The PDK used here is IHP SG13G2 with a modified .lib file: the timing, capacitance and power values were changed, while the .lef, .gds and wire RC files are unchanged. All results below are for the modified .lib, and differ from what the original PDK gives.

`src/rtl/ibex_regfile_wr_arbiter.sv`:
```
// ibex_regfile_wr_arbiter: init sweep of the FPGA register file, then fixed-priority EX/LSU
// sharing of its single write port with EX anti-starvation; all rf_* outputs registered.
module ibex_regfile_wr_arbiter #(
    parameter bit                   RV32E     = 1'b0,
    parameter int unsigned          DataWidth = 32,
    parameter logic [DataWidth-1:0] InitVal   = '0,
    parameter int unsigned          MaxWait   = 4
) (
    input  logic                 clk_i,
    input  logic                 rst_i,
    input  logic                 flush_i,
    input  logic                 ex_req_i,
    input  logic [4:0]           ex_addr_i,
    input  logic [DataWidth-1:0] ex_wdata_i,
    output logic                 ex_gnt_o,
    input  logic                 lsu_req_i,
    input  logic [4:0]           lsu_addr_i,
    input  logic [DataWidth-1:0] lsu_wdata_i,
    output logic                 lsu_gnt_o,
    output logic                 rf_we_o,
    output logic [4:0]           rf_waddr_o,
    output logic [DataWidth-1:0] rf_wdata_o,
    output logic                 init_done_o,
    output logic                 err_o
);
    localparam logic [4:0] LastReg = RV32E ? 5'd15 : 5'd31;
    localparam logic [3:0] WaitMax = 4'(MaxWait);

    typedef enum logic {INIT, RUN} state_e;

    state_e               state_q, state_d;
    logic [4:0]           cnt_q, cnt_d;
    logic [3:0]           wait_q, wait_d;
    logic                 we_q, we_d;
    logic                 err_q, err_d;
    logic [4:0]           waddr_q, waddr_d;
    logic [DataWidth-1:0] wdata_q, wdata_d;
    logic                 run, ex_prio, gnt_any, addr_bad;
    logic [4:0]           gnt_addr;
    logic [DataWidth-1:0] gnt_wdata;

    assign run       = state_q == RUN;
    assign ex_prio   = wait_q == WaitMax;
    assign lsu_gnt_o = run & lsu_req_i & ~(ex_req_i & ex_prio);
    assign ex_gnt_o  = run & ex_req_i & (~lsu_req_i | ex_prio);
    assign gnt_any   = ex_gnt_o | lsu_gnt_o;
    assign gnt_addr  = ex_gnt_o ? ex_addr_i : lsu_addr_i;
    assign gnt_wdata = ex_gnt_o ? ex_wdata_i : lsu_wdata_i;
    assign addr_bad  = RV32E & gnt_addr[4];

    // A write granted in a flush cycle still commits; flush only redirects the state and counters.
    always_comb begin
        state_d = flush_i ? INIT : (run || cnt_q == LastReg) ? RUN : INIT;
        cnt_d   = (flush_i || run) ? 5'd1 : cnt_q + 5'd1;
        wait_d  = (!run || flush_i || !ex_req_i || ex_gnt_o) ? 4'd0 : ex_prio ? wait_q : wait_q + 4'd1;
        we_d    = run ? gnt_any & (gnt_addr != 5'd0) & ~addr_bad : 1'b1;
        waddr_d = run ? (gnt_any ? gnt_addr : waddr_q) : cnt_q;
        wdata_d = run ? (gnt_any ? gnt_wdata : wdata_q) : InitVal;
        err_d   = err_q | (gnt_any & addr_bad);
    end

    always_ff @(posedge clk_i or posedge rst_i) begin
        if (rst_i) begin
            state_q <= INIT;
            cnt_q   <= 5'd1;
            wait_q  <= 4'd0;
            we_q    <= 1'b0;
            waddr_q <= 5'd0;
            wdata_q <= '0;
            err_q   <= 1'b0;
        end else begin
            state_q <= state_d;
            cnt_q   <= cnt_d;
            wait_q  <= wait_d;
            we_q    <= we_d;
            waddr_q <= waddr_d;
            wdata_q <= wdata_d;
            err_q   <= err_d;
        end
    end

    assign rf_we_o     = we_q;
    assign rf_waddr_o  = waddr_q;
    assign rf_wdata_o  = wdata_q;
    assign init_done_o = run;
    assign err_o       = err_q;
endmodule

```
`config.mk`:
```
export PLATFORM = ihp-sg13g2
export DESIGN_NAME = ibex_regfile_wr_arbiter
export DESIGN_NICKNAME = d
export VERILOG_FILES = /design/src/rtl/ibex_regfile_wr_arbiter.sv
export SDC_FILE = /design/constraint.sdc
export NUM_CORES = 1
export LEC_CHECK = 0
export BUFFER_PORTS_ARGS = -buffer_cell sg13g2_buf_2
export CORE_ASPECT_RATIO = 2
export CORE_MARGIN = 20
export CORE_UTILIZATION = 30
export CTS_CLUSTER_DIAMETER = 80
export DETAILED_ROUTE_END_ITERATION = 10
export GPL_TIMING_DRIVEN = 0
export HOLD_SLACK_MARGIN = 0.06
export LIB_FILES = /design/modified/sg13g2_stdcell_typ_1p20V_25C.lib
export SLEW_MARGIN = 40
export SYNTH_ARGS = -nofsm -noshare
export SYNTH_HDL_FRONTEND = slang
export SYNTH_SLANG_ARGS = --single-unit
export TNS_END_PERCENT = 50
```
`constraint.sdc`:
```
create_clock -name clk_i -period 2 [get_ports clk_i]
set_input_delay 0.3 -clock clk_i [delete_from_list [all_inputs] [get_ports clk_i]]
set_output_delay 0.3 -clock clk_i [all_outputs]
set_load 0.02 [all_outputs]
```
`ihp-sg13g2_excerpts/config.mk`:
```
# Excerpt of ihp-sg13g2/config.mk
# A value set with ?= is a default, which the design's own settings replace.
export DONT_USE_CELLS += \
sg13g2_lgcp_1 \
sg13g2_sighold \
sg13g2_slgcp_1 \
sg13g2_dfrbp_2
export IO_PLACER_V ?= Metal2
export IO_PLACER_H ?= Metal3
export CORE_MARGIN ?= 17.5
export PLACE_DENSITY ?= 0.65
export MIN_ROUTING_LAYER    ?= Metal2
export MAX_ROUTING_LAYER    ?= Metal5
```
`ihp-sg13g2_excerpts/tech.lef`:
```
# Excerpt of ihp-sg13g2/lef/sg13g2_tech.lef
LAYER Metal2
  TYPE ROUTING ;
  DIRECTION VERTICAL ;
  PITCH 0.48 ;
  WIDTH 0.20 ;
END Metal2
LAYER Metal3
  TYPE ROUTING ;
  DIRECTION HORIZONTAL ;
  PITCH 0.42 ;
  WIDTH 0.20 ;
END Metal3
LAYER Metal4
  TYPE ROUTING ;
  DIRECTION VERTICAL ;
  PITCH 0.48 ;
  WIDTH 0.20 ;
END Metal4
LAYER Metal5
  TYPE ROUTING ;
  DIRECTION HORIZONTAL ;
  PITCH 0.42 ;
  WIDTH 0.20 ;
END Metal5
# Excerpt of ihp-sg13g2/lef/sg13g2_stdcell.lef
SITE CoreSite
  CLASS CORE ;
  SIZE 0.48 BY 3.78 ;
END CoreSite
```
`ihp-sg13g2_excerpts/setRC.tcl`:
```
# Excerpt of ihp-sg13g2/setRC.tcl
# kohm/um and pF/um, for estimates until the routed wires are extracted.
set_layer_rc -layer Metal2 -resistance 2.53519E-03 -capacitance 1.69121E-04
set_layer_rc -layer Metal3 -resistance 1.54329E-03 -capacitance 1.82832E-04
set_layer_rc -layer Metal4 -resistance 6.31424E-04 -capacitance 1.66454E-04
set_layer_rc -layer Metal5 -resistance 6.84051E-04 -capacitance 8.57431E-05
set_wire_rc -signal -resistance 2.07259E-03 -capacitance 1.73072E-04
set_wire_rc -clock -resistance 2.48603E-03 -capacitance 1.44812E-04
```
`ihp-sg13g2_excerpts/modified/cells.lib`:
```
/* modified .lib (not the original values) */
/* An excerpt, not the whole library; the values are the modified ones that the flow read. Cells:
   for some kinds of gate, the type with the most total area after synthesis of run 1. Some cells of
   the worst setup path after synthesis of run 1 are included. Delay tables are given for some arcs
   of that path, cut to the rows and columns near its slews and loads. The other tables are samples,
   cut to their first index points. Other cells, attributes and tables are omitted. */
/* /design/modified/sg13g2_stdcell_typ_1p20V_25C.lib (modified) */
library (sg13g2_stdcell_typ_1p20V_25C) {
  delay_model : table_lookup;
  capacitive_load_unit (1,pf);
  leakage_power_unit : "1pW";
  time_unit : "1ns";
  voltage_unit : "1V";
  nom_voltage : 1.2;
  power_lut_template (POWER_7x7ds1) {
    variable_1 : input_transition_time;
    variable_2 : total_output_net_capacitance;
  }
  lu_table_template (TIMING_DELAY_7x7ds1) {
    variable_1 : input_net_transition;
    variable_2 : total_output_net_capacitance;
  }
  power_lut_template (passive_POWER_7x1ds1) {
    variable_1 : input_transition_time;
  }
  cell (sg13g2_a21oi_1) {
    area : 9.072;
    pin (Y) {
      direction : "output";
      function : "!((A1*A2)+B1)";
      timing () {
        related_pin : "A1";
        timing_sense : negative_unate;
        timing_type : combinational;
        cell_fall (TIMING_DELAY_7x7ds1) {
          index_1 ("0.0966, 0.174, 0.3294, 0.6408");
          index_2 ("0.001, 0.0234");
          values ( \
            "0.135206, 0.347285", \
            "0.171127, 0.420075", \
            "0.220886, 0.535351", \
            "0.290343, 0.707346" \
          );
        }
      }
    }
    pin (A1) {
      direction : "input";
      capacitance : 0.00301392;
    }
    pin (A2) {
      direction : "input";
      capacitance : 0.00304949;
    }
    pin (B1) {
      direction : "input";
      capacitance : 0.00287829;
    }
  }
  cell (sg13g2_a221oi_1) {
    area : 14.5152;
    cell_leakage_power : 298.348;
    pin (Y) {
      direction : "output";
      function : "!((A1*A2)+(B1*B2)+C1)";
      internal_power () {
        related_pin : "C1";
        rise_power (POWER_7x7ds1) {
          index_1 ("0.0186, 0.0966, 0.174");
          index_2 ("0.001, 0.0234, 0.039");
          values ( \
            "0.00515994, 0.00559256, 0.00559401", \
            "0.00496155, 0.00526168, 0.00530956", \
            "0.00514791, 0.00526853, 0.00522717" \
          );
        }
      }
    }
    pin (A1) {
      direction : "input";
      capacitance : 0.00296655;
    }
    pin (A2) {
      direction : "input";
      capacitance : 0.00300247;
    }
    pin (B1) {
      direction : "input";
      capacitance : 0.00292453;
    }
    pin (B2) {
      direction : "input";
      capacitance : 0.00302059;
    }
    pin (C1) {
      direction : "input";
      capacitance : 0.0028559;
    }
  }
  cell (sg13g2_and2_1) {
    area : 9.072;
    cell_leakage_power : 163.756;
    pin (X) {
      direction : "output";
      function : "(A*B)";
      timing () {
        related_pin : "A";
        timing_sense : positive_unate;
        timing_type : combinational;
        cell_rise (TIMING_DELAY_7x7ds1) {
          index_1 ("0.0186, 0.0966, 0.174");
          index_2 ("0.001, 0.0234, 0.039");
          values ( \
            "0.110717, 0.225587, 0.298571", \
            "0.164474, 0.280969, 0.353826", \
            "0.19975, 0.317626, 0.39086" \
          );
        }
      }
    }
    pin (A) {
      direction : "input";
      capacitance : 0.00244086;
    }
    pin (B) {
      direction : "input";
      capacitance : 0.00243468;
    }
  }
  cell (sg13g2_buf_1) {
    area : 7.2576;
    cell_leakage_power : 209.602;
    pin (X) {
      direction : "output";
      function : "A";
      timing () {
        related_pin : "A";
        timing_sense : positive_unate;
        timing_type : combinational;
        cell_rise (TIMING_DELAY_7x7ds1) {
          index_1 ("0.0186, 0.0966");
          index_2 ("0.001, 0.0234");
          values ( \
            "0.0665992, 0.154522", \
            "0.111186, 0.199966" \
          );
        }
      }
    }
    pin (A) {
      direction : "input";
      capacitance : 0.00169754;
    }
  }
  cell (sg13g2_dfrbpq_1) {
    area : 48.9888;
    cell_leakage_power : 627.935;
    pin (Q) {
      direction : "output";
      function : "IQ";
      timing () {
        related_pin : "CLK";
        timing_sense : non_unate;
        timing_type : rising_edge;
        cell_rise (TIMING_DELAY_7x7ds1) {
          index_1 ("0.0186, 0.0966, 0.174");
          index_2 ("0.001, 0.0234");
          values ( \
            "0.186011, 0.263652", \
            "0.230721, 0.309045", \
            "0.261267, 0.339448" \
          );
        }
      }
    }
    pin (CLK) {
      direction : "input";
      capacitance : 0.00274198;
      internal_power () {
        rise_power (passive_POWER_7x1ds1) {
          index_1 ("0.0186, 0.0966, 0.174");
          values ( \
            "0.017233, 0.0166304, 0.0166716" \
          );
        }
      }
    }
    pin (D) {
      direction : "input";
      capacitance : 0.00140542;
    }
    pin (RESET_B) {
      direction : "input";
      capacitance : 0.00503579;
    }
    ff (IQ,IQN) {
      clear : "RESET_B'";
      clocked_on : "CLK";
      next_state : "D";
    }
  }
  cell (sg13g2_inv_1) {
    area : 5.4432;
    cell_leakage_power : 64.8933;
    pin (Y) {
      direction : "output";
      function : "!(A)";
      timing () {
        related_pin : "A";
        timing_sense : negative_unate;
        timing_type : combinational;
        cell_rise (TIMING_DELAY_7x7ds1) {
          index_1 ("0.0186, 0.0966");
          index_2 ("0.001, 0.0234");
          values ( \
            "0.0392786, 0.162153", \
            "0.0760818, 0.243294" \
          );
        }
      }
    }
    pin (A) {
      direction : "input";
      capacitance : 0.00237998;
    }
  }
  cell (sg13g2_nand2_1) {
    area : 7.2576;
    cell_leakage_power : 73.121;
    pin (Y) {
      direction : "output";
      function : "!(A*B)";
      timing () {
        related_pin : "A";
        timing_sense : negative_unate;
        timing_type : combinational;
        cell_rise (TIMING_DELAY_7x7ds1) {
          index_1 ("0.0186, 0.0966, 0.174");
          index_2 ("0.001, 0.0234, 0.039");
          values ( \
            "0.0418011, 0.159823, 0.239377", \
            "0.0804183, 0.238304, 0.320695", \
            "0.0996899, 0.300487, 0.392719" \
          );
        }
      }
    }
    pin (A) {
      direction : "input";
      capacitance : 0.00277049;
    }
    pin (B) {
      direction : "input";
      capacitance : 0.002859;
    }
  }
  cell (sg13g2_nor2b_1) {
    area : 9.072;
    pin (Y) {
      direction : "output";
      function : "!(A+!B_N)";
      timing () {
        related_pin : "B_N";
        timing_sense : positive_unate;
        timing_type : combinational;
        cell_rise (TIMING_DELAY_7x7ds1) {
          index_1 ("0.0186, 0.0966");
          index_2 ("0.001, 0.0234");
          values ( \
            "0.127246, 0.359662", \
            "0.186609, 0.419463" \
          );
        }
      }
    }
    pin (A) {
      direction : "input";
      capacitance : 0.00292348;
    }
    pin (B_N) {
      direction : "input";
      capacitance : 0.00226593;
    }
  }
  cell (sg13g2_nor3_1) {
    area : 9.072;
    cell_leakage_power : 135.019;
    pin (Y) {
      direction : "output";
      function : "!(A+B+C)";
      timing () {
        related_pin : "C";
        timing_sense : negative_unate;
        timing_type : combinational;
        cell_rise (TIMING_DELAY_7x7ds1) {
          index_1 ("0.174, 0.3294");
          index_2 ("0.001, 0.0234");
          values ( \
            "0.170624, 0.558695", \
            "0.211391, 0.664566" \
          );
        }
      }
    }
    pin (A) {
      direction : "input";
      capacitance : 0.00301098;
    }
    pin (B) {
      direction : "input";
      capacitance : 0.00302226;
    }
    pin (C) {
      direction : "input";
      capacitance : 0.00289876;
    }
  }
  cell (sg13g2_o21ai_1) {
    area : 9.072;
    cell_leakage_power : 163.366;
    pin (Y) {
      direction : "output";
      function : "!((A1+A2)*B1)";
      timing () {
        related_pin : "A1";
        timing_sense : negative_unate;
        timing_type : combinational;
        cell_rise (TIMING_DELAY_7x7ds1) {
          index_1 ("0.0186, 0.0966, 0.174");
          index_2 ("0.001, 0.0234");
          values ( \
            "0.101599, 0.339913", \
            "0.144929, 0.389169", \
            "0.173104, 0.431323" \
          );
        }
      }
      internal_power () {
        related_pin : "B1";
        rise_power (POWER_7x7ds1) {
          index_1 ("0.0186, 0.0966, 0.174");
          index_2 ("0.001, 0.0234");
          values ( \
            "0.00252016, 0.0032844", \
            "0.00229194, 0.00293317", \
            "0.00251259, 0.00271791" \
          );
        }
      }
    }
    pin (A1) {
      direction : "input";
      capacitance : 0.00286582;
    }
    pin (A2) {
      direction : "input";
      capacitance : 0.00283951;
    }
    pin (B1) {
      direction : "input";
      capacitance : 0.00272819;
    }
  }
  cell (sg13g2_or3_1) {
    area : 12.7008;
    cell_leakage_power : 114.608;
    pin (X) {
      direction : "output";
      function : "(A+B+C)";
      timing () {
        related_pin : "A";
        timing_sense : positive_unate;
        timing_type : combinational;
        cell_rise (TIMING_DELAY_7x7ds1) {
          index_1 ("0.0186, 0.0966, 0.174");
          index_2 ("0.001, 0.0234, 0.039");
          values ( \
            "0.090379, 0.185076, 0.24627", \
            "0.147619, 0.242868, 0.304006", \
            "0.186535, 0.283312, 0.344397" \
          );
        }
      }
    }
    pin (A) {
      direction : "input";
      capacitance : 0.00210133;
    }
    pin (B) {
      direction : "input";
      capacitance : 0.00204738;
    }
    pin (C) {
      direction : "input";
      capacitance : 0.00194649;
    }
  }
  cell (sg13g2_tielo) {
    area : 7.2576;
    cell_leakage_power : 97.1846;
    pin (L_LO) {
      direction : "output";
      function : "0";
    }
  }
  cell (sg13g2_xnor2_1) {
    area : 14.5152;
    cell_leakage_power : 340.842;
    pin (Y) {
      direction : "output";
      function : "!(A^B)";
      timing () {
        related_pin : "A";
        timing_sense : non_unate;
        timing_type : combinational;
        cell_rise (TIMING_DELAY_7x7ds1) {
          index_1 ("0.0186, 0.0966");
          index_2 ("0.001, 0.0234");
          values ( \
            "0.0783304, 0.268438", \
            "0.11799, 0.31476" \
          );
        }
      }
    }
    pin (A) {
      direction : "input";
      capacitance : 0.00505961;
    }
    pin (B) {
      direction : "input";
      capacitance : 0.00457948;
    }
  }
}
```
The following results are with the modified .lib, not the original.
# Yosys cells after proc, flatten, opt, wreduce, memory -nomap -nowiden
# Index checks and enable logic that the tools add are counted.
# classes
addsub,2
eq_ne,4
n_mux,12
n_bitwise,10
n_reduce_logical,8
# ops
operator,count
2-to-1 mux 32 bit,3
2-to-1 mux 5 bit,4
2-to-1 mux 4 bit,2
bitwise AND 1 bit,6
adder 5 x 1 -> 5 bit (second input constant),1
equality test 5 bit (second input constant),1
logical OR 1 bit,5
nonzero test 5 bit,1
adder 4 x 1 -> 4 bit (second input constant),1
equality test 4 x 3 -> 1 bit (second input constant),1
!= test 2 x 1 -> 1 bit (second input constant),2
2-to-1 mux 1 bit,3
zero test 1 bit,2
NOT 1 bit,2
bitwise OR 1 bit,2
# word_totals
register_bits,48
inputBits,79
out_inout_bits,42
wordCells,42

# Logic depth before layout (Yosys ltp)
# Gate-level depths: netlist of run 1.
# depth
word_depth,7
ltp_mapped,6

# Worst setup path before layout of run 1
# Ideal clock, no wire load.
# synth_path
path_type,reg2out
startpoint,reg wait_q[2]
endpoint,out ex_gnt_o
arrival_time_ns,1.443
required_ns,1.700
path_slack_ns,0.257
path_stages_with_launch,4
n_path_buf,0
path_cell_list,dfrbpq_1 > nor2b_1 > a21oi_1 > nor3_1
# synth_via
elab_chain_len,3
# synth_lines
item,line_no,rtl
"start, declared",33,"logic [3:0] wait_q, wait_d;"
"start signal, assigned",74,wait_q <= wait_d;
equality test 4 x 3 -> 1 bit,43,assign ex_prio = wait_q == WaitMax;
bitwise OR 1 bit,45,assign ex_gnt_o = run & ex_req_i & (~lsu_req_i | ex_prio);
bitwise AND 1 bit,45,
"end, declared",15,"output logic ex_gnt_o,"
# No other way between the ends.

# Final worst setup path of run 1
# layout_path
startpoint,in ex_req_i
endpoint,reg wdata_q[26] (netlist: rf_wdata_o[26])
# layout_via
elab_chain_len,5
# layout_lines
item,line_no,rtl
"start, declared",12,"input logic ex_req_i,"
bitwise AND 1 bit (on tied branches),"45, 44",
bitwise AND 1 bit or NOT 1 bit (tied branches),"45, 44",
2-to-1 mux 32 bit or bitwise AND 1 bit (tied branches),"48, 44",
2-to-1 mux 32 bit or bitwise OR 1 bit (tied branches),"58, 46",
2-to-1 mux 32 bit or != test 2 x 1 -> 1 bit (tied branches),n/a,
"end signal, assigned",77,wdata_q <= wdata_d;
"end, declared",37,"logic [DataWidth-1:0] wdata_q, wdata_d;"
# Parallel ways exist; a longest one is shown, timed or not. The select of a mux whose other input is x is not followed.
# A chain may end at the register's enable or synchronous reset.

# Use of the excerpt's cells after synthesis of run 1
# synth_cell_usage
cell_type,count,total_area_um2
dfrbpq_1,48,2351.5
a221oi_1,38,551.6
o21ai_1,43,390.1
and2_1,37,335.7
buf_1,13,94.3
nor3_1,10,90.7
nand2_1,7,50.8
nor2b_1,5,45.4
xnor2_1,3,43.5
a21oi_1,4,36.3
inv_1,3,16.3
or3_1,1,12.7
tielo,1,7.3
other types (14),69,778.8
all cells,282,4805.0

# Slew, load and delay along the worst setup path after synthesis of run 1
# Ideal clock, no wire load.
# synth_path_start
path_type,reg2out
launch_clock_arrival_ns,0.0000
# synth_path_arcs
cell_type,pins,edge_in_out,input_slew_ns,output_load_pF,arc_delay_ns,t_out_ns
dfrbpq_1,CLK -> Q,rise -> rise,0.0000,0.0166,0.2292,0.2292
nor2b_1,B_N -> Y,rise -> rise,0.0915,0.0088,0.2642,0.4933
a21oi_1,A1 -> Y,rise -> fall,0.1752,0.0193,0.3748,0.8681
nor3_1,C -> Y,fall -> rise,0.2950,0.0200,0.5745,1.4426
# synth_path_end
arrival_time_ns,1.4426
required_ns,1.7000
path_slack_ns,0.2574

The following results are with the modified .lib, not the original.
==> results of run 1 <==
## cell type report
| type | count | share of cell area [%] |
|---|---|---|
| sequential | 48 | 35.6 |
| multi-input combinational | 205 | 33.6 |
| timing repair buffer | 166 | 23.4 |
| buffer | 23 | 3.52 |
| clock buffer | 9 | 3.21 |
| inverter | 4 | 0.467 |
| tie | 1 | 0.110 |
## worst max-delay path, stage by stage
cell and delay [ns]:
buf_2 0.09, buf_2 0.13, buf_2 0.18, nor2b_2 0.33, buf_1 0.19, buf_2 0.20, and2_1 0.20, a221oi_1 0.11
o21ai_1 0.22
## metrics by stage
step	cell area (µm²)	utilization [%]	cells	setup WS (ns)	total power, W
after floorplan	4810	-	282	0.257	0.00215
after global placement	5880	37.9	400	-0.146	0.00225
after detailed placement	6110	39.4	432	-0.742	0.00227
after CTS	6480	41.7	450	-0.00730	0.00296
after global routing	6610	42.6	456	0.00965	0.00301
final	6610	42.6	456	0.0850	0.00295
## sequential cells by signal (all words and copies together) (netlist names)
signal       count
cnt_q            5
init_done_o      1
rf_waddr_o       5
rf_wdata_o      32
rf_we_o          1
wait_q           4
## cell families (layout without fill, tap and decap cells)
| kind of cell | count (synthesis) | after routing |
|---|---|---|
| AOI/OAI and AO/OA | 122 | 122 |
| xor gates and xnor gates | 5 | 5 |
| buffers and inverters | 28 | 202 |
| DFF | 48 | 48 |
| other | 1 | 1 |
| and+or+nand+nor | 78 | 78 |
## per-layer routing
layer   up-vias  global-route usage (%)
Metal3      123                    11.2
Metal2     1454                    20.7
Metal1     1485                       -
Metal5        -                       0
Metal4        4                   0.292
## where the power goes
group,switching [W],internal [W],total [W]
clock,0.000234,0.000471,0.000706
combinational,0.0000895,0.000115,0.000204
sequential,0.00000732,0.00204,0.00204
total,0.000330,0.00262,0.00295
## cell usage in the layout (no fill, tap or decap), drive strengths merged
master and count:
nor2b 5, or3 1, nand3 1, nand2b 1, xnor2 3, a22oi 36
dfrbpq 48, and3 1, nor2 8, and2 37, a21oi 4, nand3b 2
inv 4, nor4 4, buf 198, a221oi 38, nor3 11, tielo 1
xor2 2, o21ai 43, nand2 7, a21o 1
## worst max path at each step
stage                     depth (start not counted)             end      start
after global routing                              9  rf_wdata_o[29]   ex_req_i
after CTS                                         7       lsu_gnt_o  wait_q[1]
final                                             9  rf_wdata_o[26]   ex_req_i
after floorplan                                   3        ex_gnt_o  wait_q[2]
after detailed placement                          8  rf_wdata_o[17]   ex_req_i
after global placement                            6       lsu_gnt_o   ex_req_i
## timing repair
action,CTS,global route
setup buffers,9,7
pin swaps,7,11
setup endpoints to repair,35,32
gates resized for setup,25,16
==> impl_metrics.yaml, run 1 <==
status:
  status: "finished clean"
clock_network:
  clkSinkCount: 48
  clock-root-buffer: "buf_8"
  cts_tree: "done"
  numCtsBuffers: 9
  hold_buffers: 0
  path_clk_slew_ns: 0.04
  clk_path_buf_depth: 2
  h-tree-depth: 3
  clkLatencyLatePin_ns: 0.24
yosys:
  synth-xor-area-share_pct: 1.51
  ys_ff_latch: 48
  synth_common_cells: "dfrbpq_1 (48), o21ai_1 (43), a221oi_1 (38)"
  synth_top_area_cell: "dfrbpq_1"
  yosys-mux-area-fraction_pct: 0
  synth_compound_area_share_pct: 28.8
  synth_top_area_share_pct: 48.9
  syn_inst: 282
  post-synth-top-count-cell: "dfrbpq_1"
  ys_warn_count: 1
  synth_nets: 361
  ys_top_cells_by_area: "dfrbpq_1 (49%), a221oi_1 (11%), a22oi_1 (8.1%), o21ai_1 (8.1%), and2_1 (7.0%)"
  yosys.area_share.simple_pct: 15.1
  synth_ff_type: "dfrbpq_1"
  synth_comb_area_leader: "compound AO/OA/AOI/OAI gates"
  postSynthAreaPerCell_um2: 17.0
  syn_area_um2: 4810
  synth_cell_type_count: 27
  yosysSeqAreaShare_pct: 48.9
final_layout:
  area_growth_pct: 37.4
  nNetsFinal: 537
  fill_cells: 996
  num_antenna_cells: 0
  drive_above_1_share_pct: 38.6
  multi_input_area_um2: 2220
  seq_area_um2: 2360
global_route:
  gr-total-overflow: 0
  grt_max_degree: 9
  first_global_vias: 3144
  antenna_found_initial: 0
  grtUsageTotal_pct: 7.82
  grt_pass1_wl_um: 23500
flow_run:
  maxCapViolCount: 0
pwr:
  power.density_nw_per_um2: 447
  peakVddDrop_v: 0.00330
  leakagePower_nw: 991
worst_setup_path:
  rr_startpoint: "wait_q[2]"
  rr_worst_depth: 5
  critPathCaptureType: "register"
  regToRegSetupSlack_ns: 0.13
  rr_endpoint: "rf_waddr_o[0]"
  critPathKind: "in -> reg"
  cp_data_arrival_time_ns: 1.96
  startpoint_type: "input pin"
  required_ns: 2.05
  worstPathMaxFanout: 8
route:
  first_pass_iters: 4
  dr_wl_metal4_um: 768
  avgRoutedWirePerCell_um: 35.3
  vias_per_cell: 6.72
  vias: 3066
  routed_wirelength_um: 16100
  wl_metal2_um: 8560
  ant_nets: 0
  drt_iter0_markers: 239
  drc: 0
  dr.max_layer_used: "Metal5"
  metal3_length_um: 6740
timing:
  fin_skew_ns: 0.00309
  tightest_slew_ns: 0.358
  fin_crit_sh_pct: 95.7
  max_freq_mhz: 522
  rsz0062_at_grt: "false"
  finalSetupTns_ns: 0
  slew_headroom_pct: 85.7
  finalSetupViolCount: 0
  period_minus_slack_ns: 1.91
  hold_viol_final: 0
  slew_viol_final: 0
  whs_ns: 0.391
  drv_fanout: 0
floorplanning:
  io_pins: 121
  start_util_pct: 31.0
  tap_cells: 0
  fp.dieW_um: 130
  rows: 46
  dieArea_um2: 28400
  core_region_area_um2: 15500
  die_height_um: 219
min_path:
  hp-class: "reg -> reg"
  worstHoldPathCells: 1
  worst_hold_startpoint: "cnt_q[0]"
  whs_endpoint: "cnt_q[0]"
placement:
  place_congestion: 0.546
  port-buffer-count: 118
  dp_hpwl_um: 13000
Note: power is estimated with default switching activity, not from simulation.
==> inputs of run 2 (changes only) <==
--- a/config.mk
+++ b/config.mk
@@ -7,7 +7,7 @@
 export LEC_CHECK = 0
 export BUFFER_PORTS_ARGS = -buffer_cell sg13g2_buf_2
 export CORE_ASPECT_RATIO = 2
-export CORE_MARGIN = 20
+export CORE_MARGIN = 22
 export CORE_UTILIZATION = 30
 export CTS_CLUSTER_DIAMETER = 80
 export DETAILED_ROUTE_END_ITERATION = 10
==> constraint.sdc (replaced) <==
create_clock -name clk_i -period 2.4 [get_ports clk_i]
set_input_delay 0.36 -clock clk_i [delete_from_list [all_inputs] [get_ports clk_i]]
set_output_delay 0.36 -clock clk_i [all_outputs]
set_load 0.02 [all_outputs]
The following results are with the modified .lib, not the original.
==> run 2 against run 1 <==
Net effect:
- via count shrank 0.68%
- hold slack lost 0.0020 ns
- worst setup slack gained 0.085 ns
- clock skew shrank 0.0016 ns
- combinational power shrank 18%
- sequential power shrank 17%
- register-to-register slack gained 0.07 ns
- clock power shrank 17%
- sequential share of layout area grew 1.2 points
- routed wire length shrank 0.31%
- final cell count shrank 2.0%
- global-route usage shrank 0.44 points
- critical endpoint is now lsu_gnt_o
- highest routed layer is now Metal4
==> impl_metrics.yaml, run 2 (synthesis results as in run 1) <==
final_layout:
  final_common_cell: "buf_2"
  final_area_um2: 6390
  nNetsFinal: 528
  drive_above_1_share_pct: 33.6
  num_antenna_cells: 0
  area_growth_pct: 32.9
  largest_reg_flops: 32
  final_cell_mix: "buf_2 (130), dfrbpq_1 (48), buf_1 (47), o21ai_1 (43), a221oi_1 (38)"
global_route:
  first_global_vias: 3013
  grt_use_metal4_pct: 0.356
  grt_max_degree: 9
  gr-usage-metal2_pct: 20.1
  grt_use_metal3_pct: 10.4
  grt_pass1_wl_um: 23100
  gr-total-overflow: 0
  grt-busiest-layer: "Metal2"
  antenna_found_initial: 0
  grtUsageTotal_pct: 7.38
status:
  status: "finished clean"
timing:
  finalSetupViolCount: 0
  fin_skew_ns: 0.00146
  max_freq_mhz: 448
  whs_ns: 0.389
  hold_viol_final: 0
  slew_viol_final: 0
  drv_fanout: 0
  tightest_slew_ns: 0.434
  fin_crit_sh_pct: 92.9
  period_minus_slack_ns: 2.23
  slew_headroom_pct: 82.7
worst_setup_path:
  cp_data_arrival_time_ns: 1.87
  worstPathMaxFanout: 8
  cp_top_family: "simple AND/OR/NAND/NOR gates"
  worst-path-buf-inv: 4
  crit_chain: "nand2b_2, nor4_2, buf_2, buf_8, buf_2, nor2_1, buf_2"
  required_ns: 2.04
  startpoint_type: "register"
  critPathCaptureType: "primary output"
  crit_slowest_cell: "nor4_2"
  crit_top_cell: "buf_2"
  cp_slowest_stage_delay_ns: 0.32
  critPathKind: "reg -> out"
clock_network:
  hold_buffers: 0
  h-tree-depth: 3
  clkSinkCount: 48
  clk_path_buf_depth: 2
  path_clk_slew_ns: 0.04
  cts_tree: "done"
  clkLatencyLatePin_ns: 0.24
  numCtsBuffers: 9
  clock-root-buffer: "buf_8"
min_path:
  hp-class: "reg -> reg"
placement:
  port-buffer-count: 118
  place_congestion: 0.583
  dp_hpwl_um: 13300
  place_area_um2: 6110
route:
  drc: 0
  first_pass_iters: 4
  routed_wirelength_um: 16000
  vias: 3045
  drt_iter0_markers: 260
  ant_nets: 0
  avgRoutedWirePerCell_um: 35.9
  vias_per_cell: 6.81
pwr:
  power.density_nw_per_um2: 385
  leakagePower_nw: 1040
  peakVddDrop_v: 0.00531
floorplanning:
  rows: 47
  tap_cells: 0
  fp.dieW_um: 134
  die_height_um: 223
  core_region_area_um2: 15900
  start_util_pct: 30.3
  dieArea_um2: 29800
  io_pins: 121
flow_run:
  maxCapViolCount: 0
## run 2: timing repair
item | 4_1_cts | 5_1_grt
pin swaps | 1 | 2
resized for setup | 0 | 4
hold endpoints to repair | 0 | 0
setup endpoints to repair | 24 | 25
setup buffers | 2 | 4
## run 2: final timing paths
path / startpoint / end / slack, ns / cells past startpoint
worst max-delay path: wait_q[1] / lsu_gnt_o / 0.17 / 7
worst min-delay path: cnt_q[0] / cnt_q[0] / 0.39 / 1
worst max register to register: wait_q[1] / rf_wdata_o[19] / 0.20 / 7
worst min register to register: cnt_q[0] / cnt_q[0] / 0.39 / 1
max in group asynchronous: rst_i / rf_wdata_o[16] / 1.09 / 5
min in group asynchronous: rst_i / rf_wdata_o[7] / 0.83 / 4
## run 2: per-stage QoR
stage	utilization, %	instances	power, W	setup slack, ns	TNS (ns)
CTS	40.0	443	0.00246	0.0354	0
finish	40.3	447	0.00246	0.170	0
floorplan	-	282	0.00180	0.162	0
detailed placement	38.5	432	0.00189	-0.404	-8.38
global route	40.3	447	0.00250	-0.00743	-0.00743
global placement	37.1	400	0.00188	-0.661	-30.65
## run 2: layout make-up
cell class | instances | area, µm²
multi-input combinational | 205 | 2200
timing repair buffer | 156 | 1350
sequential | 48 | 2350
tie | 1 | 7.26
inverter | 4 | 27.2
buffer | 24 | 238
clock buffer | 9 | 212
fill | 1027 | 9470
## run 2: where the power goes
part           total [W]  switching [W]  internal (W)
registers        0.00170     0.00000540       0.00170
clock network   0.000589       0.000195      0.000393
logic           0.000167      0.0000745     0.0000921
total            0.00246       0.000275       0.00218
## run 2: per-layer routing
layer,wire [µm],vias up
Metal4,795,0
Metal1,-,1465
Metal2,8390,1461
Metal3,6840,119
Metal5,0,-
